**src/rtl/wishbone_interconnect_2s.sv**
```systemverilog
// wishbone_interconnect_2s
// Single-master, two-slave Wishbone interconnect. Slave 0 is the device ROM
// table and slave 1 is the SDRAM controller. The upper address field selects
// the slave. Forward and return routing is combinational. Cycles to an
// unmapped select are answered locally with zero data. Slave interrupts are
// merged and registered.
// Build option: define WB_IC_TIMEOUT_EN to add a watchdog. The watchdog
// force-acks a cycle that stalls for TIMEOUT_CYCLES clocks.
module wishbone_interconnect_2s #(
  parameter int ADDR_SEL_MSB = 31,
  parameter int ADDR_SEL_LSB = 24,
  parameter logic [ADDR_SEL_MSB-ADDR_SEL_LSB:0] S0_SEL = 8'h00,
  parameter logic [ADDR_SEL_MSB-ADDR_SEL_LSB:0] S1_SEL = 8'h01,
  parameter int TIMEOUT_CYCLES = 256
) (
  input  logic        clk,
  input  logic        rst,
  input  logic        m_we_i,
  input  logic        m_cyc_i,
  input  logic        m_stb_i,
  output logic        m_ack_o,
  input  logic [31:0] m_dat_i,
  output logic [31:0] m_dat_o,
  input  logic [31:0] m_adr_i,
  output logic        m_int_o,
  output logic        s0_we_o,
  output logic        s1_we_o,
  output logic        s0_cyc_o,
  output logic        s1_cyc_o,
  output logic        s0_stb_o,
  output logic        s1_stb_o,
  input  logic        s0_ack_i,
  input  logic        s1_ack_i,
  output logic [31:0] s0_dat_o,
  output logic [31:0] s1_dat_o,
  input  logic [31:0] s0_dat_i,
  input  logic [31:0] s1_dat_i,
  output logic [31:0] s0_adr_o,
  output logic [31:0] s1_adr_o,
  input  logic        s0_int_i,
  input  logic        s1_int_i
);

  localparam int SEL_W = ADDR_SEL_MSB - ADDR_SEL_LSB + 1;

  // Mask covering the select field, used to strip it from the slave address
  function automatic logic [31:0] sel_mask_f();
    logic [31:0] m;
    m = 32'h0;
    for (int i = 0; i < 32; i++) begin
      if ((i >= ADDR_SEL_LSB) && (i <= ADDR_SEL_MSB)) m[i] = 1'b1;
      else                                            m[i] = 1'b0;
    end
    return m;
  endfunction

  localparam logic [31:0] SEL_MASK = sel_mask_f();

  logic [SEL_W-1:0] sel_q, sel_d;
  logic             cyc_seen_q, cyc_seen_d;
  logic             um_ack_q, um_ack_d;
  logic             int_q, int_d;

  logic [SEL_W-1:0] sel_live_s, sel_eff_s;
  logic             hit0_s, hit1_s, unmapped_s;
  logic             ack_sel_s;
  logic             timeout_s;

  // Slave decode: live select on the first cycle, latched select afterwards
  always_comb begin
    sel_live_s = m_adr_i[ADDR_SEL_MSB:ADDR_SEL_LSB];
    if (cyc_seen_q) sel_eff_s = sel_q;
    else            sel_eff_s = sel_live_s;
    hit0_s     = (sel_eff_s == S0_SEL);
    hit1_s     = (sel_eff_s == S1_SEL) && !hit0_s;
    unmapped_s = !hit0_s && !hit1_s;
    ack_sel_s  = (hit0_s & s0_ack_i) | (hit1_s & s1_ack_i) | (unmapped_s & um_ack_q);
  end

  // Next-state for the select latch, the unmapped-ack pulse and the interrupt
  always_comb begin
    cyc_seen_d = m_cyc_i;
    if (!m_cyc_i)        sel_d = '0;
    else if (!cyc_seen_q) sel_d = sel_live_s;
    else                 sel_d = sel_q;
    // A pulse that has just been issued blocks the next one, so a held strobe is acked every other cycle
    um_ack_d = m_cyc_i & m_stb_i & unmapped_s & ~um_ack_q;
    int_d    = s0_int_i | s1_int_i;
  end

  // State registers for decode, the unmapped ack and the interrupt
  always_ff @(posedge clk or negedge rst) begin
    if (!rst) begin
      sel_q      <= '0;
      cyc_seen_q <= 1'b0;
      um_ack_q   <= 1'b0;
      int_q      <= 1'b0;
    end else begin
      sel_q      <= sel_d;
      cyc_seen_q <= cyc_seen_d;
      um_ack_q   <= um_ack_d;
      int_q      <= int_d;
    end
  end

`ifdef WB_IC_TIMEOUT_EN
  localparam int TO_W = $clog2(TIMEOUT_CYCLES + 1);
  logic [TO_W-1:0] to_cnt_q, to_cnt_d;

  // Watchdog: count stalled strobe cycles and fire when the limit is reached
  always_comb begin
    timeout_s = m_cyc_i & m_stb_i & (to_cnt_q == TO_W'(TIMEOUT_CYCLES));
    if (!m_cyc_i || timeout_s || (m_stb_i && ack_sel_s)) to_cnt_d = '0;
    else if (m_stb_i)                                     to_cnt_d = to_cnt_q + TO_W'(1);
    else                                                  to_cnt_d = to_cnt_q;
  end

  // Watchdog counter register
  always_ff @(posedge clk or negedge rst) begin
    if (!rst) to_cnt_q <= '0;
    else      to_cnt_q <= to_cnt_d;
  end
`else
  // No watchdog in this build: a silent slave stalls the master
  always_comb begin
    timeout_s = 1'b0;
  end
`endif

  // Combinational routing of the forward and return paths, held idle during reset
  always_comb begin
    s0_dat_o = m_dat_i;
    s1_dat_o = m_dat_i;
    s0_adr_o = m_adr_i & ~SEL_MASK;
    s1_adr_o = m_adr_i & ~SEL_MASK;
    if (!rst) begin
      s0_cyc_o = 1'b0;
      s0_stb_o = 1'b0;
      s0_we_o  = 1'b0;
      s1_cyc_o = 1'b0;
      s1_stb_o = 1'b0;
      s1_we_o  = 1'b0;
      m_ack_o  = 1'b0;
      m_dat_o  = 32'h0;
    end else begin
      s0_cyc_o = hit0_s & m_cyc_i;
      s0_stb_o = hit0_s & m_stb_i & ~timeout_s;
      s0_we_o  = hit0_s & m_we_i;
      s1_cyc_o = hit1_s & m_cyc_i;
      s1_stb_o = hit1_s & m_stb_i & ~timeout_s;
      s1_we_o  = hit1_s & m_we_i;
      m_ack_o  = timeout_s | (m_cyc_i & m_stb_i & ack_sel_s);
      if (timeout_s)   m_dat_o = 32'hDEADDEAD;
      else if (hit0_s) m_dat_o = s0_dat_i;
      else if (hit1_s) m_dat_o = s1_dat_i;
      else             m_dat_o = 32'h0;
    end
  end

  assign m_int_o = int_q;

endmodule

```
**config.mk**
```make
export PLATFORM = asap7
export DESIGN_NAME = wishbone_interconnect_2s
export DESIGN_NICKNAME = d
export VERILOG_FILES = /design/src/rtl/wishbone_interconnect_2s.sv
export SDC_FILE = /design/constraint.sdc
export NUM_CORES = 1
export LEC_CHECK = 0
export BUFFER_PORTS_ARGS = -buffer_cell BUFx4_ASAP7_75t_R
export CORE_ASPECT_RATIO = 1.4
export CORE_UTILIZATION = 36
export CORNER = BC
export CTS_CLUSTER_DIAMETER = 5
export CTS_CLUSTER_SIZE = 24
export DETAILED_ROUTE_END_ITERATION = 8
export PLACE_DENSITY = 0.85
export SLEW_MARGIN = 15
export SYNTH_ARGS = -nofsm -noshare
export SYNTH_HDL_FRONTEND = slang
export SYNTH_SLANG_ARGS = --single-unit
```
**constraint.sdc**
```tcl
# times in ps, capacitances in fF
create_clock -name clk -period 350 [get_ports clk]
set_input_delay 17.5 -clock clk [delete_from_list [all_inputs] [get_ports clk]]
set_output_delay 17.5 -clock clk [all_outputs]
set_load 5 [all_outputs]
```
Yosys cells after proc, flatten, opt, wreduce, memory -nomap -nowiden
Cells that the tools add are included.
{ "op_classes": {"bitwise_logic": 17, "n_eq_ne": 1, "n_reduce_logical": 5, "n_mux": 12} }
{ "op_table": {"columns": ["op", "n"], "rows": [
  ["32-bit two-way mux", 3],
  ["8-bit two-way mux", 2],
  ["1-bit bitwise AND", 13],
  ["8-bit by 1-bit == test with 1-bit output, second input constant", 1],
  ["8-bit zero test", 1],
  ["1-bit two-way mux", 7],
  ["1-bit OR", 3],
  ["1-bit logical AND", 2],
  ["1-bit zero test", 2],
  ["1-bit NOT", 1]
]} }
{ "word_totals": {"reg_bits": 11, "input_bits": 137, "output_inout_bits": 168} }

Logic depth before layout (Yosys ltp)
Gate-level depths: netlist of run 1.
{ "logic_depth": {"word_depth": 10, "depth_mapped": 6, "ltp_nobuf": 5} }

Worst setup path after synthesis of run 1
Ideal clock, no wire load.
{ "synth_timing": {"path_type": "reg-to-output", "start": "register cyc_seen_q", "end": "output m_dat_o[10]", "required_ps": 332.5, "path_slack_ps": 146.0, "n_path_buf": 1, "stages_incl_launch_ff": 7, "arrival_time_ps": 186.5, "cell_sequence": "DFFASRHQNx1 > INVx4 > OR5x1 > AOI22x1 > AND2x4 > BUFx6f > OA21x2"} }
{ "synth_between": {"elab_chain_len": 7, "word_cells_on_any_way": 8} }
{ "synth_rtl": {"columns": ["item", "line_no", "text"], "rows": [
  ["from (decl)", "60", "logic cyc_seen_q, cyc_seen_d;"],
  ["from (signal assigned)", "100", "cyc_seen_q <= cyc_seen_d;"],
  ["8-bit two-way mux *", null, null],
  ["8-bit zero test", "74", "hit0_s = (sel_eff_s == S0_SEL);"],
  ["1-bit zero test", "75", "hit1_s = (sel_eff_s == S1_SEL) && !hit0_s;"],
  ["1-bit logical AND", "75", null],
  ["32-bit two-way mux", "155", "else if (hit1_s) m_dat_o = s1_dat_i;"],
  ["32-bit two-way mux *", "154", "else if (hit0_s) m_dat_o = s0_dat_i;"],
  ["32-bit two-way mux *", "136", "if (!rst) begin"],
  ["to (decl)", "23", "output logic [31:0] m_dat_o,"]
]} }
Mark *: on every way between the ends. The rest lies on a longest branch, timed or not.

Worst setup path after layout of run 1
{ "layout_timing": {"start": "register cyc_seen_q", "end": "output m_dat_o[29]"} }
Same word-level chain as after synthesis.

==> impl_metrics.tcl, run 1 <==
set metrics [dict create \
    htree_levels 1 \
    powerDensity_mw_per_mm2 5530 \
    route.m3.wl_um 248 \
    totalWireLength_um 705 \
    synth_area_leaders "BUFx2, AND2x2, DFFASRHQNx1, OA21x2, OA211x2" \
    required_ps 333 \
    cts_buffer_depth 2 \
    synth-seq-cells 11 \
    drive_above_1_share_pct 78.2 \
    antenna_left 0 \
    area_growth_pct 21.4 \
    fp.dieW_um 9.42 \
    cap_violations 0 \
    place_congestion 0.539 \
    wl_m2_um 212 \
    maxSlewHeadroom_pct 46.0 \
    drt-initial-drc-count 6 \
    n_fill_cell 386 \
    status "finished, final reports clean" \
    synth_cell_type_count 20 \
    worstSetupEndpointType "primary output" \
    setup_tns_ps 0 \
    yosysTopAreaCell "BUFx2" \
    dp_hpwl_um 582 \
    clkLatencyLatePin_ps 30 \
    fin_crit_ps 300 \
    cpMaxStageDelayCell "DFFASRHQNx1" \
    grt_pass1_vias 2176 \
    crit_arrival_ps 283 \
    cp_cell_sequence "INVx4, OR2x2, OAI21x1, AND2x2, OA21x2, BUFx4" \
    dr_wl_m4_um 117 \
    dieHeight_um 12.4 \
    rsz0062_at_grt "false" \
    cts_setup_buffers 0 \
    seq_area_frac_synth_pct 15.0 \
    coreArea_um2 75.3 \
    grt_pass1_wl_um 1040 \
    nets 446 \
    slowest_delay_ps 62 \
    cp-start-kind "flip-flop" \
    cp_num_buf_inv 2 \
    grt_max_degree 37 \
    critPathKind "flip-flop to primary output" \
    synthesis.area_um2 27.8 \
    clock_skew_ps 2.32 \
    syn_area_per_cell_um2 0.0944 \
    worstPathMaxFanout 36 \
    yosys.area.top_type_share_pct 35.7 \
    worst_pin_slew_ps 173 \
    layout_worst_path_cycle_share_pct 85.7 \
    worst_ir_drop_vdd_mv 0.867 \
    slew_viol_final 0 \
    num_vias 2187 \
    cts_tree "done" \
    clk_pin_slew_ps 17 \
    numCtsBuffers 3 \
    dieArea_um2 117 \
    grt_use_total_pct 6.95 \
    leakage_nw 24.4 \
    root_buffer "BUFx2" \
    setup_violations 0 \
    numClockSinks 11 \
    num_io_pins 305 \
    gr-total-overflow 0 \
    total_power_uw 186 \
    num_rows 38 \
    syn_inst 294 \
    dr.pass1.iters 6 \
    vias_per_cell 5.70 \
    min_path_type "input pin to flip-flop" \
    hold_violations 0 \
    yosys_warnings 1 \
    drcViolationCount 0 \
    wire_per_inst_um 1.84 \
    portBuffers 120 \
    cp_top_family "compound AO/OA/AOI/OAI gates" \
    initial_core_util_pct 36.8 \
    n_antenna_cell 0 \
    fmax_mhz 3330 \
]
[layer usage]
metal | global-route usage (%) | share of wire (%) | vias up
M3 | 11.9 | 35 | 190
M4 | 3.56 | 17 | 170
M2 | 12.2 | 30 | 984
M6 | 1.64 | 2.1 | 0
M1 | - | - | 810
M5 | 6.25 | 16 | 33
M7 | 0 | 0 | -
[stage by stage]
step | utilization [%] | cells | setup WS (ps) | hold WS (ps) | cell area (µm²)
2_1_floorplan | - | 319 | 146 | 0.597 | 28.9
5_1_grt | 44.7 | 384 | 38.0 | 3.23 | 33.7
4_1_cts | 44.7 | 384 | 52.0 | 3.80 | 33.7
3_5_place_dp | 43.8 | 376 | 86.2 | 27.3 | 33.0
3_3_place_gp | 43.8 | 376 | 91.5 | 27.1 | 33.0
6_report | 44.7 | 384 | 49.9 | 4.64 | 33.7
[power by group]
group | leakage [nW] | switching, mW | internal [mW]
registers | 1.23 | 0.00219 | 0.0373
logic | 22.8 | 0.0401 | 0.0591
clock network | 0.359 | 0.0170 | 0.0306
total | 24.4 | 0.0592 | 0.127
[registers in the layout (all words and copies together) (netlist names)]
register    count
m_int_o         1
cyc_seen_q      1
sel_q           8
um_ack_q        1
[path summary, 6_finish.rpt]
| check | start | to | slack [ps] | cells past startpoint |
|---|---|---|---|---|
| worst max-delay path | cyc_seen_q | m_dat_o[29] | 50 | 6 |
| worst min-delay path | m_stb_i | um_ack_q | 5 | 2 |
| worst max register to register | cyc_seen_q | sel_q[0] | 158 | 4 |
| worst min register to register | um_ack_q | um_ack_q | 44 | 1 |
| max in group asynchronous | rst | sel_q[7] | 305 | 4 |
| min in group asynchronous | rst | um_ack_q | 10 | 3 |
[worst register-to-register path: stages (launching register included)]
cell and delay, ps:
DFFASRHQNx1 62, INVx4 24, OR2x2 24, OA21x2 43, AND2x2 27
[Yosys cell counts (all sizes together)]
cell / number
BUF: 139
AND2: 66
OA21: 35
DFFASRHQN: 11
INV: 8
OA211: 8
NAND2: 7
AND4: 6
AND3: 3
OR2: 3
OR4: 2
AO21: 1
AOI22: 1
OAI21: 1
OR5: 1
TIEHI: 1
TIELO: 1
[what timing repair did]
item,in CTS,in global routing
gates resized for setup,0,0
setup endpoints to repair,0,0
hold buffers,4,0
endpoints found under the hold margin,12,0
[layout make-up]
| type | count | area [µm²] | area share, % |
|---|---|---|---|
| clock buffers | 4 | 0.452 | 1.34 |
| inverters | 8 | 0.394 | 1.17 |
| multi-input cells | 134 | 12.8 | 37.8 |
| flip-flops and latches | 11 | 4.17 | 12.4 |
| well taps | 76 | 2.22 | 6.57 |
| tie cells | 27 | 1.18 | 3.50 |
| repair buffers | 124 | 12.5 | 37.2 |
[cells by family after synthesis]
group / count (synthesis) / synth area share [%]
other: 2 / 0.315
AND/OR/NAND/NOR: 88 / 28.5
buffers and inverters: 147 / 38.7
AO/OA/AOI/OAI: 46 / 17.5
flip-flops: 11 / 15.0
[cells in the final DEF (no fill, tap or decap), types with 7 or more instances in the layout]
cell,n
BUFx4,120
BUFx2,7
INVx1,7
DFFASRHQNx1,11
OA211x2,8
TIEHIx1,11
OA21x2,35
TIELOx1,16
AND2x2,65
NAND2x1,7
No activity file was read; power rests on OpenSTA's default activity.
==> inputs of run 2 (changes only) <==
CELL_PAD_IN_SITES_DETAIL_PLACEMENT = 1   (was unset)
CELL_PAD_IN_SITES_GLOBAL_PLACEMENT = 1   (was unset)
CORE_UTILIZATION = 22   (was 36)
PLACE_DENSITY = 0.86   (was 0.85)
==> run 2 against run 1 <==
  * Via count is 0.64% higher
  * Power is 3.4% lower
  * Register-to-register slack got worse by 10 ps
  * Die area increased by 51%
  * Count of clock-buffer cells in the layout unchanged
  * Combinational power rose by 0.7%
  * Sequential share of layout area decreased by 0.18 points
  * Maximum frequency decreased by 3.7%
  * First-iteration DRC count increased to 6.0 times the previous value
  * Largest cell class unchanged
  * Largest power group unchanged
==> impl_metrics.tcl, run 2 (synthesis results as in run 1) <==
set metrics [dict create \
    required_ps 333 \
    grt_max_degree 37 \
    clock_skew_ps 1.24 \
    dieHeight_um 15.3 \
    multiInputGateArea_um2 12.8 \
    root_buffer "BUFx4" \
    crit_arrival_ps 294 \
    min_path_cells 2 \
    slew_viol_final 0 \
    grt_pass1_vias 2273 \
    antenna_left 0 \
    totalWireLength_um 792 \
    cts_buffer_depth 2 \
    n_antenna_cell 0 \
    drive_above_1_share_pct 78.2 \
    dr.pass1.iters 2 \
    grt_pass1_wl_um 1180 \
    largest_reg_flops 8 \
    clk_pin_slew_ps 12 \
    area_growth_pct 23.3 \
    cp-start-kind "flip-flop" \
    dp_hpwl_um 677 \
    grt_use_total_pct 5.27 \
    layout_common_cells "BUFx4, AND2x2, OA21x2" \
    setup_violations 0 \
    worstSetupEndpointType "primary output" \
    worstPathMaxFanout 36 \
    fin_util_pct 27.9 \
    maxSlewHeadroom_pct 43.5 \
    critPathKind "flip-flop to primary output" \
    numClockSinks 11 \
    fmax_mhz 3210 \
    top_usage_layer "M3" \
    cts_tree "done" \
    vias_per_cell 5.45 \
    largest-register "sel_q" \
    leakage_nw 24.3 \
    num_io_pins 305 \
    fin_crit_ps 311 \
    n_fill_cell 729 \
    grtUsagem2_pct 8.69 \
    drt-initial-drc-count 36 \
    dieArea_um2 176 \
    switching_share_pct 32.9 \
    ff2ff_path_depth 4 \
    regArea_um2 4.17 \
    worst_ir_drop_vdd_mv 1.26 \
    num_vias 2201 \
    layout_worst_path_cycle_share_pct 89.0 \
    rrSetupSlack_ps 148 \
    coreArea_um2 122 \
    internal-power_uw 121 \
    p_sw_uw 59.3 \
    min_path_type "input pin to flip-flop" \
    cap_violations 0 \
    rsz0062_at_grt "false" \
    htree_levels 1 \
    grtUsagem4_pct 2.59 \
    p_seq_share_pct 22.1 \
    layout_commonest_cell "BUFx4" \
    powerDensity_mw_per_mm2 5260 \
    wire_per_inst_um 1.96 \
    fp.dieW_um 11.5 \
    worst_pin_slew_ps 181 \
    cts_setup_buffers 0 \
    nets 446 \
    drcViolationCount 0 \
    clkLatencyLatePin_ps 36 \
    status "finished, final reports clean" \
    grt.m3_usage_pct 10.1 \
    pwr-share-comb_pct 55.5 \
    numCtsBuffers 3 \
    num_rows 48 \
    place_congestion 0.534 \
    portBuffers 120 \
    gr-total-overflow 0 \
    initial_core_util_pct 22.7 \
    setup_tns_ps 0 \
    p_clk_share_pct 22.4 \
    hold_violations 0 \
]
-- run 2: cell types whose count changed in the layout (fill, tap and decap cells not counted) --
cell and delta:
BUFx2 -2, BUFx12 -1, BUFx4 +3
-- run 2: final timing paths --
kind,start,endpoint
setup / recovery,cyc_seen_q,m_dat_o[4]
min in group asynchronous,rst,cyc_seen_q
hold / removal,s1_int_i,m_int_o
setup reg to reg,cyc_seen_q,sel_q[0]
hold reg to reg,um_ack_q,um_ack_q
max in group asynchronous,rst,sel_q[7]
-- run 2: stage by stage --
step | worst slack [ps] | hold slack [ps] | std cells | total power, mW | instance area (µm²)
4_1_cts | 44.3 | 0.980 | 404 | 0.181 | 34.2
5_1_grt | 23.9 | 0.479 | 404 | 0.187 | 34.2
6_report | 38.6 | 0.998 | 404 | 0.180 | 34.2
3_3_place_gp | 89.6 | 27.4 | 396 | 0.139 | 33.5
2_1_floorplan | 146 | 0.597 | 319 | 0.173 | 28.9
3_5_place_dp | 84.6 | 27.3 | 396 | 0.140 | 33.5
-- run 2: cell type report --
class | instances | area share [%]
multi-input combinational | 134 | 37.3
timing repair buffer | 124 | 36.6
sequential | 11 | 12.2
tap | 96 | 8.18
tie | 27 | 3.45
inverter | 8 | 1.15
clock buffer | 4 | 1.11
-- run 2: what timing repair did --
item	4_1_cts	5_1_grt
endpoints found under the hold margin	13	0
resized for setup	0	0
hold buffers	4	0
-- run 2: per-layer routing --
metal  up-vias  wire length [µm]
M5          18               119
M1         810                 -
M4         214               101
M2         997               232
M7           -                 0
M3         162               336
M6           0                 2
-- run 2: power by group through the flow --
stage	Clock, mW	Sequential (mW)	Combinational [mW]
2_1_floorplan	0	0.0402	0.133
3_3_place_gp	0	0.0404	0.0982
3_5_place_dp	0	0.0406	0.0995
4_1_cts	0.0405	0.0398	0.101
5_1_grt	0.0423	0.0399	0.104
6_report	0.0403	0.0398	0.0999
-- run 2: worst max-delay path, cell delays in order, from the launching register on --
cell and delay (ps):
DFFASRHQNx1 61, INVx4 24, OR2x2 25, OAI21x1 49, AND2x2 37, OA21x2 17, BUFx4 22
==> inputs of run 3 (changes only) <==
CORE_ASPECT_RATIO = unset   (was 1.4)
PLACE_DENSITY = unset   (was 0.86)
PLACE_DENSITY_LB_ADDON = 0.08   (was unset)
==> run 3 against run 2 <==
  * Sequential share of layout area is 0.089 points higher
  * Clock power hardly changed
  * Non-clock buffer count is 2 higher
  * Combinational power is 0.4% lower
  * Clock skew is 0.14 ps higher
  * Cell count is 3.0% lower
  * Critical endpoint is now s1_stb_o
==> impl_metrics.tcl, run 3 (synthesis results as in run 1) <==
set metrics [dict create \
    totalWireLength_um 817 \
    fin_crit_ps 290 \
    crit_arrival_ps 272 \
    num_vias 2229 \
    worst_pin_slew_ps 91.0 \
    whs_ps 0.493 \
    setup_tns_ps 0 \
    final_cells 392 \
    total_power_uw 180 \
    cp-start-kind "flip-flop" \
    htree_levels 1 \
    n_fill_cell 735 \
    clk_pin_slew_ps 11 \
    vias_per_cell 5.69 \
    internal-power_uw 120 \
    fmax_mhz 3450 \
    dp.cells 383 \
    coreArea_um2 124 \
    num_rows 41 \
    dr.pass1.iters 2 \
    powerDensity_mw_per_mm2 5290 \
    min_path_type "input pin to flip-flop" \
    clkLatencyLatePin_ps 36 \
    numClockSinks 11 \
    slew_viol_final 0 \
    numCtsBuffers 3 \
    p_sw_uw 59.4 \
    fp.dieW_um 13.2 \
    portBuffers 120 \
    drcViolationCount 0 \
    p_seq_share_pct 22.1 \
    worst_ir_drop_vdd_mv 1.24 \
    cts_tree "done" \
    antenna_left 0 \
    largest_reg_flops 8 \
    gr-total-overflow 0 \
    drt-initial-drc-count 45 \
    hold_violations 0 \
    pwr-share-comb_pct 55.4 \
    clock_skew_ps 1.38 \
    rsz0062_at_grt "false" \
    place_congestion 0.512 \
    status "finished, final reports clean" \
    n_antenna_cell 0 \
    dp_slack_ps 104 \
    required_ps 333 \
    dp_hpwl_um 655 \
    grt_max_degree 37 \
    switching_share_pct 33.1 \
    largest-register "sel_q" \
    maxSlewHeadroom_pct 71.6 \
    layout_worst_path_cycle_share_pct 82.7 \
    worstSetupEndpointType "primary output" \
    dieHeight_um 13.2 \
    critPathKind "flip-flop to primary output" \
    p_clk_share_pct 22.6 \
    cts.repair.resized 0 \
    finalWorstSetupSlack_ps 60.5 \
    nets 448 \
    area_growth_pct 22.4 \
    multiInputGateArea_um2 12.8 \
    grt_use_total_pct 5.42 \
    setup_violations 0 \
    wire_per_inst_um 2.08 \
    dieArea_um2 175 \
    initial_core_util_pct 22.4 \
    drive_above_1_share_pct 78.4 \
    layout_commonest_cell "BUFx4" \
    num_io_pins 305 \
    cts_buffer_depth 2 \
    layout_common_cells "BUFx4, AND2x2, OA21x2" \
    leakage_nw 24.4 \
    worstPathMaxFanout 34 \
    grt_pass1_wl_um 1200 \
    regArea_um2 4.17 \
    cap_violations 0 \
    root_buffer "BUFx4" \
    grt_pass1_vias 2133 \
]
==> run 3: cell count changes in the layout (fill, tap and decap cells not counted) <==
cell	before	now
BUFx2	5	6
BUFx3	0	1
==> run 3: worst paths after layout <==
path	startpoint	to	slack [ps]	cells past startpoint
max	cyc_seen_q	s1_stb_o	60	6
min	m_stb_i	um_ack_q	0.5	2
max reg2reg	cyc_seen_q	sel_q[0]	146	4
min reg2reg	um_ack_q	um_ack_q	44	1
max in group asynchronous	rst	sel_q[6]	322	3
min in group asynchronous	rst	m_int_o	15	3
==> run 3: timing repair <==
| item | CTS | global route |
|---|---|---|
| endpoints found under the setup margin | 0 | 0 |
| endpoints found under the hold margin | 13 | 1 |
| setup buffers | 0 | 0 |
| hold buffers | 4 | 1 |
==> run 3: layout make-up <==
class	instances	share of cell area (%)
multi-input combinational	134	37.6
timing repair buffer	126	37.4
sequential	11	12.3
tap	82	7.04
tie	27	3.48
inverter	8	1.16
clock buffer	4	1.12
==> run 3: worst max-delay path, stage by stage (launching register included) <==
cell and delay, ps:
DFFASRHQNx1 61, INVx4 21, OR5x1 36, AOI22x1 24
AND2x4 33, AND3x1 22, BUFx4 22
==> run 3: power groups by stage <==
stage                     clock [mW]  combinational (mW)  sequential, mW
after detailed placement           0              0.0993          0.0404
after global placement             0              0.0993          0.0404
after global routing          0.0430               0.104          0.0399
final                         0.0406              0.0995          0.0396
after CTS                     0.0414               0.100          0.0397
after floorplan                    0               0.133          0.0402
==> run 3: routing by layer <==
metal | wire length, µm | share of wire, % | global-route usage (%) | vias up
M1 | - | - | - | 814
M2 | 342 | 42 | 12.9 | 1019
M3 | 273 | 33 | 8.19 | 168
M4 | 115 | 14 | 3.06 | 142
M5 | 69 | 8.4 | 2.14 | 84
M6 | 15 | 1.8 | 1.34 | 2
M7 | 0 | 0 | 0 | -
==> run 3: metrics by stage <==
| stage | util [%] | area [µm²] |
|---|---|---|
| 2_1_floorplan | - | 28.9 |
| 3_3_place_gp | 26.9 | 33.2 |
| 3_5_place_dp | 26.9 | 33.2 |
| 4_1_cts | 27.4 | 33.9 |
| 5_1_grt | 27.5 | 34.0 |
| 6_report | 27.5 | 34.0 |
